## src/rtl/ifetch_queue.sv

```systemverilog
// Instruction fetch unit: one-outstanding memory requester feeding a
// circular prefetch queue, with redirect flush and stale-response squash.
module ifetch_queue #(
   parameter int unsigned          ADDR_W   = 32,
   parameter int unsigned          DEPTH    = 4,
   parameter logic [ADDR_W-1:0]    RESET_PC = '0
) (
   input  logic                        clk,
   input  logic                        rst,
   input  logic                        redirect_valid,
   input  logic [ADDR_W-1:0]           redirect_pc,
   output logic                        imem_req_valid,
   input  logic                        imem_req_ready,
   output logic [ADDR_W-1:0]           imem_req_addr,
   input  logic                        imem_resp_valid,
   input  logic [31:0]                 imem_resp_data,
   output logic                        out_valid,
   input  logic                        out_ready,
   output logic [31:0]                 out_instr,
   output logic [ADDR_W-1:0]           out_pc,
   output logic                        out_halt,
   output logic [$clog2(DEPTH+1)-1:0]  occupancy
);

   localparam int unsigned PW = (DEPTH > 1) ? $clog2(DEPTH) : 1;
   localparam int unsigned CW = $clog2(DEPTH + 1);
   localparam logic [CW-1:0] FULL = CW'(DEPTH);

   logic [ADDR_W-1:0] fetch_pc_q, fetch_pc_d;
   logic [ADDR_W-1:0] req_pc_q, req_pc_d;
   logic [PW-1:0]     rd_ptr_q, rd_ptr_d;
   logic [PW-1:0]     wr_ptr_q, wr_ptr_d;
   logic [CW-1:0]     count_q, count_d;
   logic              outst_q, outst_d;
   logic              stale_q, stale_d;
   logic              halted_q, halted_d;

   logic [31:0]       instr_q [DEPTH];
   logic [ADDR_W-1:0] pc_q    [DEPTH];
   logic [DEPTH-1:0]  halt_q;

   logic acc, rsp, pop, push, rsp_halt;

   function automatic logic illegal_op(input logic [6:0] op);
      unique case (op)
         7'b0110011, 7'b0010011, 7'b0100011,
         7'b0000011, 7'b1100011, 7'b1100111,
         7'b1101111, 7'b0010111, 7'b0110111: illegal_op = 1'b0;
         default:                            illegal_op = 1'b1;
      endcase
   endfunction

   // Outputs are forced to their reset values while rst is held low.
   assign imem_req_valid = rst & ~outst_q & ~halted_q & (count_q < FULL);
   assign imem_req_addr  = rst ? fetch_pc_q : RESET_PC;
   assign out_valid      = rst & (count_q != '0);
   assign out_instr      = instr_q[rd_ptr_q];
   assign out_pc         = pc_q[rd_ptr_q];
   assign out_halt       = out_valid & halt_q[rd_ptr_q];
   assign occupancy      = rst ? count_q : '0;

   assign acc      = imem_req_valid & imem_req_ready;
   assign rsp      = imem_resp_valid & outst_q;
   assign pop      = out_valid & out_ready;
   assign rsp_halt = illegal_op(imem_resp_data[6:0]);

   always_comb begin
      fetch_pc_d = fetch_pc_q;
      req_pc_d   = req_pc_q;
      rd_ptr_d   = rd_ptr_q;
      wr_ptr_d   = wr_ptr_q;
      count_d    = count_q;
      outst_d    = outst_q;
      stale_d    = stale_q;
      halted_d   = halted_q;
      push       = 1'b0;

      if (redirect_valid) begin
         fetch_pc_d = redirect_pc & ~ADDR_W'(3);
         rd_ptr_d   = '0;
         wr_ptr_d   = '0;
         count_d    = '0;
         halted_d   = 1'b0;
         // Any in-flight request, old or just accepted, must be squashed.
         if (acc || (outst_q && !rsp)) begin
            outst_d = 1'b1;
            stale_d = 1'b1;
         end else begin
            outst_d = 1'b0;
            stale_d = 1'b0;
         end
         if (acc) req_pc_d = fetch_pc_q;
      end else begin
         if (acc) begin
            outst_d    = 1'b1;
            req_pc_d   = fetch_pc_q;
            fetch_pc_d = fetch_pc_q + ADDR_W'(4);
         end
         if (rsp) begin
            outst_d = 1'b0;
            if (stale_q) begin
               stale_d = 1'b0;
            end else begin
               push = 1'b1;
               if (rsp_halt) halted_d = 1'b1;
            end
         end
         if (push) wr_ptr_d = wr_ptr_q + PW'(1);
         if (pop)  rd_ptr_d = rd_ptr_q + PW'(1);
         case ({push, pop})
            2'b10:   count_d = count_q + CW'(1);
            2'b01:   count_d = count_q - CW'(1);
            default: count_d = count_q;
         endcase
      end
   end

   always_ff @(posedge clk) begin
      if (!rst) begin
         fetch_pc_q <= RESET_PC;
         req_pc_q   <= RESET_PC;
         rd_ptr_q   <= '0;
         wr_ptr_q   <= '0;
         count_q    <= '0;
         outst_q    <= 1'b0;
         stale_q    <= 1'b0;
         halted_q   <= 1'b0;
      end else begin
         fetch_pc_q <= fetch_pc_d;
         req_pc_q   <= req_pc_d;
         rd_ptr_q   <= rd_ptr_d;
         wr_ptr_q   <= wr_ptr_d;
         count_q    <= count_d;
         outst_q    <= outst_d;
         stale_q    <= stale_d;
         halted_q   <= halted_d;
      end
   end

   always_ff @(posedge clk) begin
      if (rst && push) begin
         instr_q[wr_ptr_q] <= imem_resp_data;
         pc_q[wr_ptr_q]    <= req_pc_q;
         halt_q[wr_ptr_q]  <= rsp_halt;
      end
   end

endmodule

```

## config.mk

```make
export PLATFORM = asap7
export DESIGN_NAME = ifetch_queue
export DESIGN_NICKNAME = d
export VERILOG_FILES = /design/src/rtl/ifetch_queue.sv
export SDC_FILE = /design/constraint.sdc
export NUM_CORES = 1
export LEC_CHECK = 0
export BUFFER_PORTS_ARGS = -buffer_cell BUFx4_ASAP7_75t_R
export CORE_MARGIN = 3
export CORE_UTILIZATION = 64
export CORNER = BC
export DETAILED_ROUTE_END_ITERATION = 6
export GPL_ROUTABILITY_DRIVEN = 1
export HOLD_SLACK_MARGIN = 15.0
export MAX_ROUTING_LAYER = M5
export PLACE_DENSITY = 0.95
export SETUP_SLACK_MARGIN = 30.0
export SLEW_MARGIN = 25
export SYNTH_ARGS = -nofsm -noshare
export SYNTH_HDL_FRONTEND = slang
export SYNTH_SLANG_ARGS = --single-unit
```

## constraint.sdc

```tcl
# times in ps, capacitances in fF
create_clock -name clk -period 600 [get_ports clk]
set_input_delay 60 -clock clk [delete_from_list [all_inputs] [get_ports clk]]
set_output_delay 60 -clock clk [all_outputs]
set_load 2 [all_outputs]
```

Word level (Yosys, flattened, before mapping). Memories as Yosys holds them, arrays and structs flattened. A register that Yosys moved wholly into a read port is not among the register bits. Cells that the tools add are included.

Div/mod/pow operators: 0. $add $sub $neg: 5. Muxes and demuxes: 27. Equality and inequality tests: 11. Bitwise gates (word level): 13. Multiply operators: 0. Shift-type cells: 0. Order comparisons: 4. Reductions and logical operators: 13.

Operators with widths (number): 32-bit 2-to-1 mux (3); 32-bit by 3-bit adder with 32-bit output, second input constant (1); 7-bit by 6-bit == test with 1-bit output, second input constant (3); 7-bit == test, second input constant (3); 1-bit 2-to-1 mux (15); 7-bit by 5-bit == test with 1-bit output, second input constant (2); 9-bit OR reduction (1); 1-bit AND (8); 2-bit 2-to-1 mux (4); 7-bit by 2-bit == test with 1-bit output, second input constant (1); 2-bit by 3-bit less-than comparator with 1-bit output, second input constant (2); 3-bit one-hot mux with 2 select lines (1); 2-bit nonzero test (3); 3-bit nonzero test (2); 1-bit NOT (5); 2-bit by 1-bit adder with 2-bit output, second input constant (2); 4-bit bitwise mux (1); 3-bit by 1-bit adder with 3-bit output, second input constant (1); 1-bit logical AND (3); 3-bit less-than comparator, second input constant (1); 3-bit 2-to-1 mux (1); 3-bit AND reduction (1); 3-bit by 1-bit subtractor with 3-bit output, second input constant (1); 1-bit binary-select mux with 2-bit select (1); 7 further kinds (7).

Register bits after elaboration: 78. Latch bits: 0. Bits in writable memories: 256. Input port bits: 70. Memories kept: 2. ROM bits: 0.

Memory list: instr_q (depth 4, width 32, read ports 1, clocked after memory_dff 1, wr ports 1, RTL line 38) `logic [31:0] instr_q [DEPTH];`; pc_q (depth 4, width 32, read ports 1, clocked after memory_dff 1, wr ports 1, RTL line 39) `logic [ADDR_W-1:0] pc_q [DEPTH];`.

Logic depth before layout (Yosys ltp). Gate-level depths: netlist of run 1.

Word-level depth: 8. Gate-level depth with buffers: 8. Depth with buffers taken out: 5.

Worst setup path before layout of run 1. OpenSTA, ideal clock, no wires.

Path kind: input to output. Start: in rst. End: out imem_req_addr[19]. Path slack: 373.8 ps. Arrival: 166.2 ps. Path buffers: 3. Stages on the path: 5. Cells stage by stage: BUFx3 > INVx1 > BUFx2 > BUFx2 > NOR2x1.

Longest elaborated chain between the ends: 1.

Ends and longest elaborated chain: start, declared (RTL line 9) `input logic rst,`; 32-bit 2-to-1 mux (RTL line 55) `assign imem_req_addr = rst ? fetch_pc_q : RESET_PC;`; end, declared (RTL line 14) `output logic [ADDR_W-1:0] imem_req_addr,`.

No other way between the ends.

==> flow_summary.ini, run 1 <==
[timing]
timing.clock.skew_ps = 5.12
grt_setup_unrepaired = false
fin_ws_ps = 166
maxSlewHeadroom_pct = 31.3
fmaxAchievable_mhz = 2300
worst_slew_pin_slew_ps = 220
totalNegativeSetupSlack_ps = 0
final_count_of_negative_setup_slack_endpoints = 0
hold_viol_final = 0
period_minus_slack_ps = 434
maxSlewViolCount = 0
period_share_pct = 72.3

[synthesis]
post_synth_main_area_contributors = DFFHQNx1_ASAP7_75t_R 43%, AO21x1_ASAP7_75t_R 10%, NAND2x1_ASAP7_75t_R 8.9%
synth-seq-area-share_pct = 42.6
netlist-cell-type-count = 34
postSynthAreaPerCell_um2 = 0.124
synthDominantCellAreaShare_pct = 42.6
postSynth.asyncResetShare_pct = 0
area_of_the_mapped_netlist_um2 = 222
ys_seq_elements = 324
ys_warn_count = 1
postSynth.topFlopCell = DFFHQNx1_ASAP7_75t_R
synthDominantAreaCellType = DFFHQNx1_ASAP7_75t_R
post_synth_inst_count = 1793

[critical_path]
critical_path_peak_fanout = 68
cp_data_arrival_time_ps = 374
setup_crit_end_kind = primary output
critPathLaunchType = flip-flop
rr_startpoint = wr_ptr_q[0]$_SDFFE_PP0P_
crit_type = reg -> out
required_time_at_the_worst_slack_endpoint_ps = 540

[drt]
drt_iter0_drc = 467
routed_wirelength_um = 4680
routed-via-count = 15600
vias_per_cell = 7.52
drcViolationCount = 0
drtAntennaViolNets = 0
dr.pass1.iters = 4
routed_wire_length_per_instance_um = 2.25

[cells_and_area]
nets = 1984
final_cell_count_no_fill = 2075
diodes = 0
flow.area_growth_from_synthesis_pct = 11.6
post_route_cells_drive_above_1_share_pct = 34.0
layout.cells.most_common_list = 323 x DFFHQNx1_ASAP7_75t_R, 263 x AO21x1_ASAP7_75t_R, 226 x NAND2x1_ASAP7_75t_R
mostFrequentLayoutCell = DFFHQNx1_ASAP7_75t_R
final_area_um2 = 247

[global_routing]
grt_pass1_vias = 14100
overflow = 0
grt_start_max_net_pins = 94
grt_util_all_layers_pct = 11.4
grtUsagem2_pct = 19.2
grt_busiest_layer = M2
grt_first_pass_wirelength_um = 7220
globalRoutem3Util_pct = 18.1
use_m4_pct = 3.57

[placement]
dp.final_hpwl_um = 3080
place.gp.congestion = 0.576
postPlaceCellArea_um2 = 233
dp_slack_ps = 189
port-buffer-count = 165
dp_cells = 1966

[cts]
h-tree-depth = 2
clock_tree_from_tritoncts = done
clk_root_buffer_cell = BUFx4_ASAP7_75t_R
number_of_buffers_between_clock_root_and_the_deepest_sink = 3
cts_made_buffers = 37
clock_sink_count = 324
cts.reportedPaths.clkPinSlew_ps = 13
clk_latency_ps = 71

[floorplan]
design.portCount = 172
design.die.area_um2 = 606
initial_core_util_pct = 65.0
die_y_um = 24.6
rows = 68
fp.coreArea_um2 = 341
die_w_um = 24.6

[worst_hold_path]
min-delay-start = redirect_pc[23]
hold_path.class = in -> reg

[outcome]
run_status = completed

[pwr]
power.ir.vdd_worst_mv = 2.43
finalPower_mw = 1.99
leakagePower_nw = 170
power_density_mw_per_mm2 = 8050

[flow_run]
drv.max_cap_violation_count = 0
-- final cells by class --
| cell class | count | area (um^2) |
|---|---|---|
| Clock inverter | 2 | 0.394 |
| Fill cell | 1508 | 93.6 |
| Inverter | 185 | 8.09 |
| Clock buffer | 62 | 8.92 |
| Tie cell | 4 | 0.175 |
| Timing Repair Buffer | 222 | 22.8 |
| Sequential cell | 324 | 94.5 |
| Multi-Input combinational cell | 1140 | 109 |
| Tap cell | 136 | 3.97 |
-- power by group --
group	total [mW]	switching, mW	internal, mW
logic	0.381	0.158	0.223
clock network	0.655	0.289	0.366
registers	0.956	0.0386	0.917
total	1.99	0.486	1.51
-- cell families (layout without fill, tap and decap cells) --
| group | count (synthesis) | count (layout) | synth area share, % |
|---|---|---|---|
| AND/OR/NAND/NOR | 588 | 588 | 23.6 |
| AO/OA/AOI/OAI | 538 | 538 | 24.2 |
| buffers and inverters | 328 | 471 | 8.51 |
| flip-flops | 324 | 324 | 42.6 |
| XOR/XNOR | 14 | 14 | 1.02 |
| other | 1 | 4 | 0.0197 |
-- routing by layer --
metal,vias to the layer above,share of wire (%),wire (um)
M1,6117,-,-
M2,8355,35,1650
M3,961,49,2270
M4,166,13,606
M5,0,3.3,154
M6,0,0,0
M7,-,0,0
-- Yosys cell counts (2+ instances only) --
| cell type | instances |
|---|---|
| AND4x1_ASAP7_75t_R | 7 |
| INVx1_ASAP7_75t_R | 185 |
| BUFx6f_ASAP7_75t_R | 3 |
| AO22x1_ASAP7_75t_R | 10 |
| AO21x1_ASAP7_75t_R | 263 |
| OA21x2_ASAP7_75t_R | 134 |
| AND5x1_ASAP7_75t_R | 3 |
| BUFx3_ASAP7_75t_R | 9 |
| OR3x1_ASAP7_75t_R | 23 |
| OA211x2_ASAP7_75t_R | 96 |
| NAND2x1_ASAP7_75t_R | 226 |
| XNOR2x2_ASAP7_75t_R | 13 |
| AO221x1_ASAP7_75t_R | 4 |
| AOI21x1_ASAP7_75t_R | 8 |
| OR5x1_ASAP7_75t_R | 4 |
| OR4x1_ASAP7_75t_R | 20 |
| AO32x2_ASAP7_75t_R | 2 |
| OR2x2_ASAP7_75t_R | 9 |
| NOR3x1_ASAP7_75t_R | 3 |
| AND3x1_ASAP7_75t_R | 21 |
| DFFHQNx1_ASAP7_75t_R | 324 |
| OAI21x1_ASAP7_75t_R | 7 |
| BUFx2_ASAP7_75t_R | 131 |
| NOR2x1_ASAP7_75t_R | 162 |
| AO32x1_ASAP7_75t_R | 11 |
| AND2x2_ASAP7_75t_R | 107 |
-- critical path, cell delays in order (launching register included) --
cell and delay [ps]:
DFFHQNx3_ASAP7_75t_R 99, BUFx3_ASAP7_75t_R 64, OA211x2_ASAP7_75t_R 44, AO21x1_ASAP7_75t_R 16
BUFx4_ASAP7_75t_R 20
-- state kept, by name, indices dropped and copies added (netlist names), named ones only --
register and flops:
count_q 3, fetch_pc_q 30, halt_q 4, halted_q 1
instr_q 128, outst_q 1, pc_q 120, rd_ptr_q 2
req_pc_q 30, stale_q 1, wr_ptr_q 2
-- through the flow --
step,util (%),hold slack (ps)
after global routing,72.6,15.2
after detailed placement,68.4,37.6
after global placement,68.4,37.4
final,72.6,18.8
after CTS,72.0,15.3
after floorplan,-,36.5
-- worst paths after layout --
kind	end	slack, ps	depth (start not counted)
min reg2reg	pc_q[2][31]$_DFFE_PP_	38	1
max	out_pc[20]	166	4
max reg2reg	instr_q[3][31]$_DFFE_PP_	302	6
min	fetch_pc_q[23]$_SDFFE_PN0P_	19	3
-- repair_timing --
item                       in CTS  in global routing
hold buffers                   38                  1
hold endpoints to repair       70                  1
setup buffers                   0                  0
setup endpoints to repair       0                  0
gates resized for setup         0                  0
Note: power is estimated with default switching activity, not from simulation.
==> run 2, diff against run 1 <==
Settings changed: CORE_UTILIZATION 64 to 60, PLACE_DENSITY 0.95 to 0.93.
Clock period 600 ps to 440 ps, I/O delays scaled along.
==> run 2 against run 1 <==
Net effect:
- via count rose by 4.9%
- combinational power rose by 43%
- count of clock-buffer cells in the layout rose by 2
- clock power rose by 50%
- wire length rose by 6.2%
- setup slack got worse by 95 ps
- final area rose by 3.5%
- cell count rose by 6.1%
- highest routed layer unchanged
- critical path depth rose by 1
==> flow_summary.ini, run 2 (synthesis gave the netlist of run 1 again) <==
[cells_and_area]
top_registers = instr_q (128), pc_q (120)
final_cell_count_no_fill = 2201
finish.utilization_pct = 70.7
filler_cell_count = 1515
largest_reg_flops = 128
mostFrequentLayoutCell = DFFHQNx1_ASAP7_75t_R
post_route_cells_drive_above_1_share_pct = 37.9
layout.cells.most_common_list = 323 x DFFHQNx1_ASAP7_75t_R, 263 x AO21x1_ASAP7_75t_R, 226 x NAND2x1_ASAP7_75t_R
regMostFlops = instr_q
final_area_um2 = 256
flow.area_growth_from_synthesis_pct = 15.6
diodes = 0
nets = 2103

[floorplan]
die_y_um = 25.2
die_w_um = 25.2
design.portCount = 172
rows = 70
design.die.area_um2 = 636
initial_core_util_pct = 61.2
fp.coreArea_um2 = 362

[cts]
h-tree-depth = 2
number_of_buffers_between_clock_root_and_the_deepest_sink = 3
cts.reportedPaths.clkPinSlew_ps = 13
clock_sink_count = 324
clk_root_buffer_cell = BUFx4_ASAP7_75t_R
cts_made_buffers = 37
clk_latency_ps = 72
cts_repair_resize_count = 0
clock_tree_from_tritoncts = done

[placement]
dp.final_hpwl_um = 3130
dp_slack_ps = 114
postPlaceCellArea_um2 = 235
port-buffer-count = 165
dp_cells = 1984
place.gp.congestion = 0.572

[critical_path]
critPathLaunchType = flip-flop
critical_path_peak_fanout = 57
required_time_at_the_worst_slack_endpoint_ps = 396
crit_type = reg -> out
setup_crit_end_kind = primary output
setup_slack_on_the_worst_flop_to_flop_path_ps = 170
cp_data_arrival_time_ps = 325

[timing]
grt_setup_unrepaired = false
fin_hold_ws_ps = 19.2
fmaxAchievable_mhz = 2710
timing.clock.skew_ps = 5.40
period_minus_slack_ps = 369
period_share_pct = 83.9
totalNegativeSetupSlack_ps = 0
maxSlewHeadroom_pct = 41.8
hold_viol_final = 0
worst_slew_pin_slew_ps = 186
maxSlewViolCount = 0
fin_ws_ps = 71.0
final_count_of_negative_setup_slack_endpoints = 0

[global_routing]
grt_util_all_layers_pct = 11.6
overflow = 0
grt_first_pass_wirelength_um = 7650
grt_pass1_vias = 14700
grt_start_max_net_pins = 95

[drt]
routed_wirelength_um = 4970
wl_m2_um = 1720
routed-via-count = 16400
wl_m3_um = 2420
routed_wire_length_per_instance_um = 2.26
routed.top_layer = M5
vias_per_cell = 7.44
drtAntennaViolNets = 0
dr_wl_m4_um = 658
drt_iter0_drc = 543
dr.pass1.iters = 4
drcViolationCount = 0

[pwr]
power.ir.vdd_worst_mv = 3.75
power_density_mw_per_mm2 = 11000
finalPower_mw = 2.83
leakagePower_nw = 175

[outcome]
run_status = completed

[worst_hold_path]
hold_path.class = in -> reg

[flow_run]
drv.max_cap_violation_count = 0
[run 2: cell count changes in the layout (fill, tap and decap cells not counted)]
cell,change
BUFx12_ASAP7_75t_R,+5
BUFx16f_ASAP7_75t_R,-6
BUFx2_ASAP7_75t_R,+104
BUFx3_ASAP7_75t_R,+9
BUFx4f_ASAP7_75t_R,+4
BUFx6f_ASAP7_75t_R,+5
CKINVDCx5p33_ASAP7_75t_R,-1
INVx3_ASAP7_75t_R,+2
[run 2: routing by layer]
metal | vias up | GRT usage, %
M7 | - | -
M6 | 0 | -
M5 | 0 | 1.95
M4 | 165 | 3.50
M3 | 1149 | 18.2
M2 | 8697 | 19.7
M1 | 6358 | -
[run 2: critical path: stages, from the launching register on]
cell	delay (ps)
DFFHQNx3_ASAP7_75t_R	97
BUFx3_ASAP7_75t_R	48
NAND2x1_ASAP7_75t_R	10
OA211x2_ASAP7_75t_R	28
AO21x1_ASAP7_75t_R	17
BUFx4_ASAP7_75t_R	20
[run 2: power breakdown]
| part | switching, mW | internal [mW] |
|---|---|---|
| Sequential | 0.0530 | 1.25 |
| Combinational | 0.225 | 0.319 |
| Clock | 0.405 | 0.576 |
[run 2: final cells by class]
cell class	count	area [um^2]	area share, %
repair buffers	341	30.5	11.9
clock inverters	3	0.219	0.0854
well taps	140	4.08	1.59
clock buffers	64	10.0	3.92
multi-input cells	1140	109	42.4
tie cells	4	0.175	0.0683
flip-flops and latches	324	94.5	36.9
inverters	185	8.09	3.16
[run 2: path summary, 6_finish.rpt]
kind                    startpoint                        to  cells past startpoint
max                      flip-flop                out_pc[12]                      5
min             imem_resp_data[22]  instr_q[1][22]$_DFFE_PP_                      4
min reg2reg  pc_q[2][31]$_DFFE_PP_     pc_q[2][31]$_DFFE_PP_                      1
max reg2reg   outst_q$_SDFFE_PN0P_     pc_q[0][20]$_DFFE_PP_                      5
[run 2: what timing repair did]
action | in CTS | in global routing
hold endpoints to repair | 163 | 12
setup buffers | 0 | 0
hold buffers | 139 | 11
